==> src/rtl/sdram_arb.sv <==
// sdram_arb
// Two-client arbiter in front of a single SDRAM-style request port. It issues
// reads and writes downstream and routes in-order read returns back to the
// issuing client through a small tag FIFO.
//
// Optional feature macro: SDRAM_ARB_PRIO_EN
//   defined   -> fixed priority, client 0 wins when both clients are eligible
//   undefined -> round-robin between the two clients (default)
//
// Ports
//   clk, reset            single clock, synchronous active-high reset
//   c_req, c_we           per-client request valid / write flag
//   c_addr0/1, c_data0/1  per-client word address and write data
//   c_rdy                 per-client accept (transfer = c_req & c_rdy)
//   c_rvalid, c_rdata     per-client read-return strobe, shared return data
//   m_req, m_we, m_addr, m_data   downstream request (zero-latency pass-through)
//   m_rdy                 downstream accept
//   m_rdata, m_rvalid     downstream in-order read return
//   err                   sticky: a return arrived with no outstanding read
module sdram_arb #(
  parameter int TAGD = 4
) (
  input  logic        clk,
  input  logic        reset,
  input  logic [1:0]  c_req,
  input  logic [1:0]  c_we,
  input  logic [23:0] c_addr0,
  input  logic [23:0] c_addr1,
  input  logic [15:0] c_data0,
  input  logic [15:0] c_data1,
  output logic [1:0]  c_rdy,
  output logic [1:0]  c_rvalid,
  output logic [15:0] c_rdata,
  output logic        m_req,
  output logic        m_we,
  output logic [23:0] m_addr,
  output logic [15:0] m_data,
  input  logic        m_rdy,
  input  logic [15:0] m_rdata,
  input  logic        m_rvalid,
  output logic        err
);

  localparam int PW = (TAGD > 1) ? $clog2(TAGD) : 1;
  localparam int CW = PW + 1;

  logic [PW-1:0] wptr;
  logic [PW-1:0] rptr;
  logic [CW-1:0] count;
  logic          tag_mem [TAGD];

  logic [1:0] elig;
  logic       grant;
  logic       tag_full;
  logic       tag_empty;
  logic       push;
  logic       pop;
  logic       head;

`ifndef SDRAM_ARB_PRIO_EN
  logic       rr;
`endif

  assign tag_full  = (count == CW'(TAGD));
  assign tag_empty = (count == '0);

  always_comb begin
    // A read may only be granted while a tag slot is free; a pop in the same
    // cycle does not free the slot early.
    elig = c_req & (c_we | {2{~tag_full}});

`ifdef SDRAM_ARB_PRIO_EN
    grant = ~elig[0];
`else
    grant = (elig == 2'b11) ? rr : elig[1];
`endif

    m_req  = elig[grant] & ~reset;
    m_we   = c_we[grant];
    m_addr = grant ? c_addr1 : c_addr0;
    m_data = grant ? c_data1 : c_data0;

    c_rdy        = 2'b00;
    c_rdy[grant] = m_req & m_rdy;

    push = m_req & m_rdy & ~c_we[grant];
    pop  = m_rvalid & ~tag_empty & ~reset;

    head           = tag_mem[rptr];
    c_rvalid       = 2'b00;
    c_rvalid[head] = pop;
    c_rdata        = m_rdata;
  end

  always_ff @(posedge clk) begin
    if (reset) begin
      wptr  <= '0;
      rptr  <= '0;
      count <= '0;
      err   <= 1'b0;
`ifndef SDRAM_ARB_PRIO_EN
      rr    <= 1'b0;
`endif
    end else begin
      if (push) wptr <= (wptr == PW'(TAGD - 1)) ? '0 : wptr + 1'b1;
      if (pop)  rptr <= (rptr == PW'(TAGD - 1)) ? '0 : rptr + 1'b1;
      case ({push, pop})
        2'b10:   count <= count + 1'b1;
        2'b01:   count <= count - 1'b1;
        default: count <= count;
      endcase
      if (m_rvalid && tag_empty) err <= 1'b1;
`ifndef SDRAM_ARB_PRIO_EN
      if (m_req && m_rdy) rr <= ~grant;
`endif
    end
  end

  // Tag storage holds only the issuing client index; no reset needed.
  always_ff @(posedge clk) begin
    if (push) tag_mem[wptr] <= grant;
  end

endmodule

==> config.mk <==
export PLATFORM = ihp-sg13g2
export DESIGN_NAME = sdram_arb
export DESIGN_NICKNAME = d
export VERILOG_FILES = /design/src/rtl/sdram_arb.sv
export SDC_FILE = /design/constraint.sdc
export NUM_CORES = 1
export LEC_CHECK = 0
export ABC_CLOCK_PERIOD_IN_PS = 2600
export BUFFER_PORTS_ARGS = -buffer_cell sg13g2_buf_1
export CAP_MARGIN = 0
export CORE_MARGIN = 20
export CORE_UTILIZATION = 25
export CTS_CLUSTER_DIAMETER = 120
export DETAILED_ROUTE_END_ITERATION = 6
export HOLD_SLACK_MARGIN = 0.1
export SYNTH_ARGS = -nofsm -noshare
export SYNTH_HDL_FRONTEND = slang
export SYNTH_SLANG_ARGS = --single-unit
==> constraint.sdc <==
create_clock -name clk -period 2.6 [get_ports clk]
set_clock_uncertainty 0.2 [all_clocks]
set_input_delay 0.39 -clock clk [delete_from_list [all_inputs] [get_ports clk]]
set_output_delay 0.39 -clock clk [all_outputs]
set_load 0.02 [all_outputs]
# Word level (Yosys, flattened, before mapping)
# Memory sizes are Yosys's and may differ from the RTL's. A register that Yosys moved wholly into a read port is not among the register bits.
# Index checks and enable logic that the tools add are counted.
[classes] n_addsub=4 multipliers=0 div_mod_pow=0 order_cmp=4 eq_ne=6 shifts=0 n_mux=18 bitwise_logic=14 reduce_logical=6
[ops] cell="$mux 24" n=1
[ops] cell="$mux 16" n=1
[ops] cell="$mux 1" n=9
[ops] cell="$eq 2x2->1 const B" n=4
[ops] cell="$mux 2" n=4
[ops] cell="$and 2x2->2" n=3
[ops] cell="$pmux 3 s2" n=1
[ops] cell="$and 1x1->1" n=5
[ops] cell="$not 1->1" n=5
[ops] cell="$add 2x1->2 const B" n=2
[ops] cell="$logic_and 1x1->1" n=4
[ops] cell="$lt 1x2->1 const B" n=2
[ops] cell="$add 3x1->3 const B" n=1
[ops] cell="$eq 3x3->1 const B" n=1
[ops] cell="$logic_not 3->1" n=1
[ops] cell="$sub 3x1->3 const B" n=1
[ops] cell="$demux 1 s1" n=2
[ops] cell="$eq 2x1->1 const B" n=1
[ops] cell="$ge 1x1->1 const B" n=2
[ops] cell="$or 2x2->2" n=1
[ops] cell="$reduce_bool 2->1" n=1
[word_totals] register_bits=9 latch_bits=0 mem_bits_rw=4 rom_bits=0 in_bits=104 out_inout_bits=63 word_cells=58 memories=1
[mem_list] name="tag_mem" words=4 width=1 rd=1 rd_clocked_by_memory_dff=1 wr=1 line="50" rtl="logic tag_mem [TAGD];"

# Depth between registers and ports, before layout
# Gate-level depths: netlist of run 1.
[logic_depth] ltp_word=13 ltp_mapped=6 ltp_nobuf=4

# Least setup slack after synthesis of run 1
# No wires, ideal clock.
[synth_path] path_type="input to output" startpoint="input c_we[0]" endpoint="output m_addr[0]" arrival_time_ns=1.159 t_required_ns=2.010 setup_slack_ns=0.851 cell_stages=5 n_path_buf=2 cell_sequence="or3_1 -> a221oi_1 -> buf_8 -> buf_16 -> mux2_2"
[synth_between] elab_chain_cells=5
[synth_rtl] element="from (decl)" line="26" rtl="input logic [1:0] c_we,"
[synth_rtl] element="$or 2x2->2" line="70" rtl="elig = c_req & (c_we | {2{~tag_full}});"
[synth_rtl] element="$and 2x2->2" line="70"
[synth_rtl] element="$eq 2x2->1" line="75" rtl="grant = (elig == 2'b11) ? rr : elig[1];"
[synth_rtl] element="$mux 1" line="75"
[synth_rtl] element="$mux 24" line="80" rtl="m_addr = grant ? c_addr1 : c_addr0;"
[synth_rtl] element="to (decl)" line="36" rtl="output logic [23:0] m_addr,"
# No other way between the ends.

# Worst setup path after layout of run 1
[layout_path] startpoint="register count[1]" endpoint="output m_addr[21]"
[layout_between] elab_chain_cells=7
[layout_rtl] element="from (decl)" line="49" rtl="logic [CW-1:0] count;"
[layout_rtl] element="from (signal assigned)" line="108" rtl="2'b10: count <= count + 1'b1;"
[layout_rtl] element="from (signal assigned)" line="109" rtl="2'b01: count <= count - 1'b1;"
[layout_rtl] element="from (signal assigned)" line="110" rtl="default: count <= count;"
[layout_rtl] element="$eq 3x3->1 (*)" line="64" rtl="assign tag_full = (count == CW'(TAGD));"
[layout_rtl] element="$not 1->1 (*)" line="70"
[layout_rtl] element="$or 2x2->2 (*)" line="70"
[layout_rtl] element="$and 2x2->2 (*)" line="70"
[layout_rtl] element="$eq 2x2->1" line="75"
[layout_rtl] element="$mux 1 (*)" line="75"
[layout_rtl] element="$mux 24 (*)" line="80"
# Mark *: on every way between the ends. The rest lies on a longest branch, timed or not.

==> impl_metrics.json, run 1 <==
{
  "status": "finished, final reports clean",
  "nFillCells": 738,
  "metal2_length_um": 4770,
  "hold_path.class": "reg2reg",
  "power_leakage_nw": 448,
  "hpwl_um": 7160,
  "worstRegToRegCells": 5,
  "synth_area_leaders": "dfrbpq_1 27%, mux2_2 26%, buf_16 6.6%",
  "worst_pin_slew_ns": 0.238,
  "cp_data_required_time_ns": 2.01,
  "area_growth_pct": 33.1,
  "ys_ff_latch": 15,
  "taps": 0,
  "hold-path-cell-count": 1,
  "drv_fanout": 0,
  "p_per_area_nw_per_um2": 180,
  "drive_gt1_frac": 0.137,
  "path_class": "reg2out",
  "cap_violations": 0,
  "finalMaxSlewViolations": 0,
  "ir_drop_uv": 1110,
  "rows": 27,
  "htree_levels": 2,
  "wl_per_cell_um": 25.6,
  "drt_iter0_markers": 45,
  "dr_wl_metal4_um": 19,
  "max_slew_margin": 0.905,
  "final-setup-viol-count": 0,
  "cp-start-kind": "flip-flop",
  "ant_nets": 0,
  "clkTransAtPathRegs_ns": 0.03,
  "timing.final.crit_period_ns": 2.20,
  "clkLatencyLatePin_ns": 0.18,
  "timing.setup.tns_ns": 0,
  "start_util": 0.258,
  "gp_congestion": 0.618,
  "synth_warnings": 1,
  "synth_flop_cell": "dfrbpq_1",
  "placed_cell_area_um2": 3570,
  "fp.coreArea_um2": 10700,
  "cts-root-buf": "buf_4",
  "ys_types": 29,
  "syn_inst": 164,
  "timing.rr.start": "rr$_SDFFE_PP0P_",
  "yosysSeqAreaShare": 0.267,
  "r2r_setup_slack_ns": 1.29,
  "die-area_um2": 21000,
  "grt_pass1_vias": 1633,
  "fin_crit_sh": 0.846,
  "final_area_um2": 3670,
  "rsz0062_at_grt": "false",
  "synth_area_per_cell_um2": 16.8,
  "vias_per_cell": 4.94,
  "grt_max_degree": 9,
  "clkSinkCount": 15,
  "layout.nets": 412,
  "ios": 167,
  "die_h_um": 145,
  "arrival_ns": 1.61,
  "drt_wl_total_um": 7860,
  "yosysMostFrequentCell": "mux2_2",
  "num_vias": 1518,
  "synth_largest_area_cell": "dfrbpq_1",
  "fmax_mhz": 455,
  "synth_top_area_frac": 0.267,
  "hold-path-endpoint": "tag_mem[3]$_DFFE_PP_",
  "path_max_fanout": 8,
  "synthesis.area_um2": 2750,
  "die_w_um": 145,
  "drc_errors": 0,
  "clockBufferDepth": 2,
  "antenna_found_initial": 0,
  "grt_pass1_wl_um": 11500,
  "hold_path.startpoint": "tag_mem[3]$_DFFE_PP_",
  "hold_viol": 0,
  "end_kind": "primary output",
  "num_antenna_cells": 0,
  "r2r_end": "tag_mem[0]$_DFFE_PP_",
  "dr.pass1.iters": 4,
  "cts_buffers": 5,
  "grt.total_usage": 0.0496,
  "cts_tree": "done",
  "overflow": 0,
  "cts_setup_buffers": 0,
  "portBuffers": 134,
  "ys_top_cells_by_count": "36 x mux2_2, 18 x buf_1, 15 x dfrbpq_1, 10 x mux2_1, 10 x nor2_1",
  "route.metal3.wl_um": 3070
}
==> critical path, stage by stage, from the launching register on <==
cell and delay (ns):
dfrbpq_1 0.21, nand2b_2 0.15, or3_1 0.17, a221oi_1 0.17
buf_1 0.15, buf_1 0.23, mux2_2 0.23, buf_1 0.13
==> what timing repair did <==
| action | CTS | global route |
|---|---|---|
| hold buffers | 1 | 0 |
| hold endpoints to repair | 1 | 0 |
| gates resized for setup | 0 | 0 |
==> cells in the final DEF, fill, tap and decap left out, drive strengths merged, types with 2 or more instances in the layout <==
| cell | n |
|---|---|
| buf | 150 |
| mux2 | 46 |
| dfrbpq | 15 |
| tiehi | 15 |
| inv | 10 |
| nor2 | 10 |
| nor2b | 7 |
| o21ai | 7 |
| nor3 | 7 |
| nand2 | 5 |
| nand2b | 4 |
| or3 | 3 |
| a221oi | 3 |
| and2 | 3 |
| a21oi | 3 |
| nor4 | 3 |
| a22oi | 2 |
| nand3 | 2 |
| nand3b | 2 |
| xor2 | 2 |
| or4 | 2 |
| and4 | 2 |
==> metrics by stage <==
stage / setup WS (ns) / hold WS, ns / util / std cells / power, mW
global route: 0.255 / 0.128 / 0.343 / 307 / 0.695
detailed placement: 0.439 / 0.0786 / 0.335 / 300 / 0.540
global placement: 0.485 / 0.0730 / 0.335 / 300 / 0.537
floorplan: 0.851 / 0.0986 / - / 178 / 0.493
finish: 0.401 / 0.118 / 0.343 / 307 / 0.661
CTS: 0.372 / 0.122 / 0.343 / 307 / 0.669
==> area by class of cell <==
type | instances | area, um^2 | share of cell area
Timing Repair Buffer | 146 | 1070 | 0.291
Tie cell | 15 | 109 | 0.0297
Clock inverter | 1 | 5.44 | 0.00148
Multi-Input combinational cell | 116 | 1630 | 0.444
Inverter | 9 | 49.0 | 0.0134
Clock buffer | 5 | 72.6 | 0.0198
Sequential cell | 15 | 735 | 0.200
==> worst max-delay path by stage <==
stage               cells past startpoint  slack, ns         end                   from
floorplan                               5       0.85   m_addr[0]                c_we[0]
global placement                        7       0.48  m_addr[19]                c_we[0]
detailed placement                      7       0.44  m_addr[19]                c_we[0]
CTS                                     7       0.37  m_addr[19]  count[1]$_SDFFE_PP0P_
global route                            7       0.25  m_addr[19]  count[1]$_SDFFE_PP0P_
finish                                  7       0.40  m_addr[21]  count[1]$_SDFFE_PP0P_
==> logic make-up after synthesis <==
group           Yosys count  synth area share
simple gates             50             0.173
mux                      47             0.341
buf+inv                  32             0.140
compound gates           16            0.0612
flops                    15             0.267
xor+xnor                  3            0.0158
other cells               1           0.00264
==> layer usage <==
layer	GRT usage	part of all wire	vias to the layer above
Metal5	0	0	-
Metal4	0.000439	0.0024	0
Metal3	0.0738	0.39	10
Metal2	0.131	0.61	660
Metal1	-	-	848
==> power by group <==
part | switching (mW) | internal (mW) | total, mW
clock network | 0.0530 | 0.0714 | 0.125
registers | 0.00485 | 0.329 | 0.333
logic | 0.100 | 0.103 | 0.203
total | 0.158 | 0.503 | 0.661
(Power assumes the default switching activity.)
==> run 2: changes to the inputs <==
ABC_AREA = 1   (was not set)
ABC_CLOCK_PERIOD_IN_PS = 2000   (was 2600)
clock period = 2 ns   (was 2.6 ns; I/O delays follow)
==> run 2 against run 1 <==
- cell count increased by 3.3%
- first-iteration DRC count increased by 6.7%
- largest cell class unchanged
- routed wire length hardly changed
==> impl_metrics.json, run 2 <==
{
  "status": "finished, final reports clean",
  "dr.pass1.iters": 4,
  "power_leakage_nw": 365,
  "clkSinkCount": 15,
  "clkLatencyLatePin_ns": 0.19,
  "overflow": 0,
  "die-area_um2": 19200,
  "arrival_ns": 1.36,
  "drv_fanout": 0,
  "fp.coreArea_um2": 9250,
  "placed_cell_area_um2": 3370,
  "drc_errors": 0,
  "clockBufferDepth": 2,
  "cts_buffers": 5,
  "layout.nets": 422,
  "cp-start-kind": "flip-flop",
  "cap_violations": 0,
  "synth_largest_area_cell": "dfrbpq_1",
  "layout_common_cells": "140 x buf_1, 40 x mux2_1, 22 x nand2_1, 19 x inv_1",
  "yosysMostFrequentCell": "mux2_1",
  "grt_max_degree": 9,
  "rsz0062_at_grt": "true",
  "path_max_fanout": 8,
  "finalMaxSlewViolations": 0,
  "hpwl_um": 7190,
  "die_w_um": 138,
  "drt_iter0_markers": 48,
  "grt_pass1_wl_um": 11200,
  "cts_tree": "done",
  "area_growth_pct": 45.7,
  "antenna_found_initial": 0,
  "num_vias": 1473,
  "worst_pin_slew_ns": 0.244,
  "ant_nets": 0,
  "vias_per_cell": 4.65,
  "grt.total_usage": 0.0544,
  "dp_slack_ns": 0.169,
  "synth_flop_cell": "dfrbpq_1",
  "grt_pass1_vias": 1512,
  "drive_gt1_frac": 0.0568,
  "power_mw": 1.02,
  "clkTransAtPathRegs_ns": 0.04,
  "dp.cells": 307,
  "max_slew_margin": 0.903,
  "utilization": 0.381,
  "start_util": 0.262,
  "synth_top_area_frac": 0.304,
  "syn_inst": 171,
  "final-setup-viol-count": 0,
  "finalWorstSetupSlack_ns": 0.136,
  "crit_path_max_incr_delay_ns": 0.22,
  "hold_path.class": "in2reg",
  "wl_per_cell_um": 24.8,
  "portBuffers": 134,
  "metal2_length_um": 4320,
  "synth_area_leaders": "dfrbpq_1 30%, mux2_1 30%, nand2_1 6.6%",
  "timing.final.crit_period_ns": 1.86,
  "end_kind": "primary output",
  "yosysSeqAreaShare": 0.304,
  "cp_slowest_cell": "dfrbpq_1",
  "cts_setup_buffers": 0,
  "ys_ff_latch": 15,
  "cp_data_required_time_ns": 1.50,
  "ys_top_cells_by_count": "40 x mux2_1, 22 x nand2_1, 18 x inv_1, 16 x buf_1, 15 x dfrbpq_1",
  "drt_wl_total_um": 7860,
  "die_h_um": 138,
  "gp_congestion": 0.631,
  "ir_drop_uv": 2200,
  "synthesis.area_um2": 2420,
  "fmax_mhz": 536,
  "cpMostUsedCell": "buf_1",
  "p_per_area_nw_per_um2": 291,
  "final_area_um2": 3530,
  "rows": 25,
  "route.metal3.wl_um": 3460,
  "ios": 167,
  "synth_warnings": 1,
  "stdcell_count": 317,
  "dr_wl_metal4_um": 82,
  "path_class": "reg2out",
  "ys_types": 22,
  "crit_chain": "inv_1 -> nor3_2 -> a21oi_1 -> nand2_1 -> buf_1 -> buf_2 -> mux2_1 -> buf_1",
  "num_antenna_cells": 0,
  "layout_commonest_cell": "buf_1",
  "hold_viol": 0,
  "fin_crit_sh": 0.932,
  "taps": 0,
  "cts-root-buf": "buf_4",
  "htree_levels": 2,
  "synth_area_per_cell_um2": 14.2
}
run 2: cell types whose count changed in the layout (fill, tap and decap cells not counted), moves of 3 or more:
| cell | change |
|---|---|
| and2_1 | -3 |
| dlygate4sd3_1 | +3 |
| inv_1 | +9 |
| nand2_2 | +5 |
| buf_1 | -5 |
| nand3_1 | +7 |
| nor4_1 | -3 |
| mux2_2 | -36 |
| mux2_1 | +30 |
| a221oi_1 | -3 |
| nand2_1 | +17 |
| buf_2 | +3 |
| or3_1 | -3 |
run 2: worst max-delay path, delay by kind of cell (launching register included):
kind / cells / cell delay, ns
AO/OA/AOI/OAI: 1 / 0.10
buffers and inverters: 4 / 0.53
flip-flops: 1 / 0.22
multiplexers: 1 / 0.18
AND/OR/NAND/NOR: 2 / 0.15
run 2: final cells by class:
type	instances	area (um^2)
sequential	15	735
inverter	18	98.0
clock inverter	1	5.44
timing repair buffer	148	1120
fill	644	5730
tie	15	109
clock buffer	5	72.6
multi-input combinational	115	1380
run 2: what timing repair did:
| item | 4_1_cts | 5_1_grt |
|---|---|---|
| endpoints found under the setup margin | 0 | 20 |
| hold endpoints to repair | 4 | 0 |
| gates resized for setup | 0 | 4 |
| hold buffers | 4 | 0 |
run 2: worst paths after layout:
path,endpoint,cells after the start,slack (ns),startpoint
setup / recovery,m_data[5],8,0.14,count[2]$_SDFFE_PP0P_
hold / removal,count[0]$_SDFFE_PP0P_,2,0.1,reset
setup reg to reg,tag_mem[3]$_DFFE_PP_,11,0.46,count[2]$_SDFFE_PP0P_
hold reg to reg,tag_mem[0]$_DFFE_PP_,2,0.11,tag_mem[0]$_DFFE_PP_
run 2: where the power goes:
| part | internal [mW] | total (mW) | switching, mW |
|---|---|---|---|
| Sequential | 0.460 | 0.480 | 0.0201 |
| Clock | 0.0929 | 0.165 | 0.0720 |
| Combinational | 0.178 | 0.379 | 0.201 |
| Total | 0.731 | 1.02 | 0.293 |
run 2: logic make-up (layout without fill, tap and decap cells):
| group | Yosys count | count (layout) | share of synthesized area |
|---|---|---|---|
| compound gates | 10 | 10 | 0.0375 |
| xor+xnor | 1 | 1 | 0.00600 |
| buf+inv | 40 | 172 | 0.122 |
| flops | 15 | 15 | 0.304 |
| mux | 40 | 40 | 0.300 |
| other cells | 1 | 15 | 0.00300 |
| simple gates | 64 | 64 | 0.228 |
run 2: layer usage:
layer,GRT usage,part of all wire
Metal2,0.136,0.55
Metal3,0.0866,0.44
Metal4,0.000725,0.010
Metal5,0,0
run 2: stage by stage:
stage	TNS, ns	hold slack (ns)
2_1_floorplan	0	0.0658
3_3_place_gp	0	0.0748
3_5_place_dp	0	0.0787
4_1_cts	0	0.105
5_1_grt	-0.000143	0.115
6_report	0	0.0974
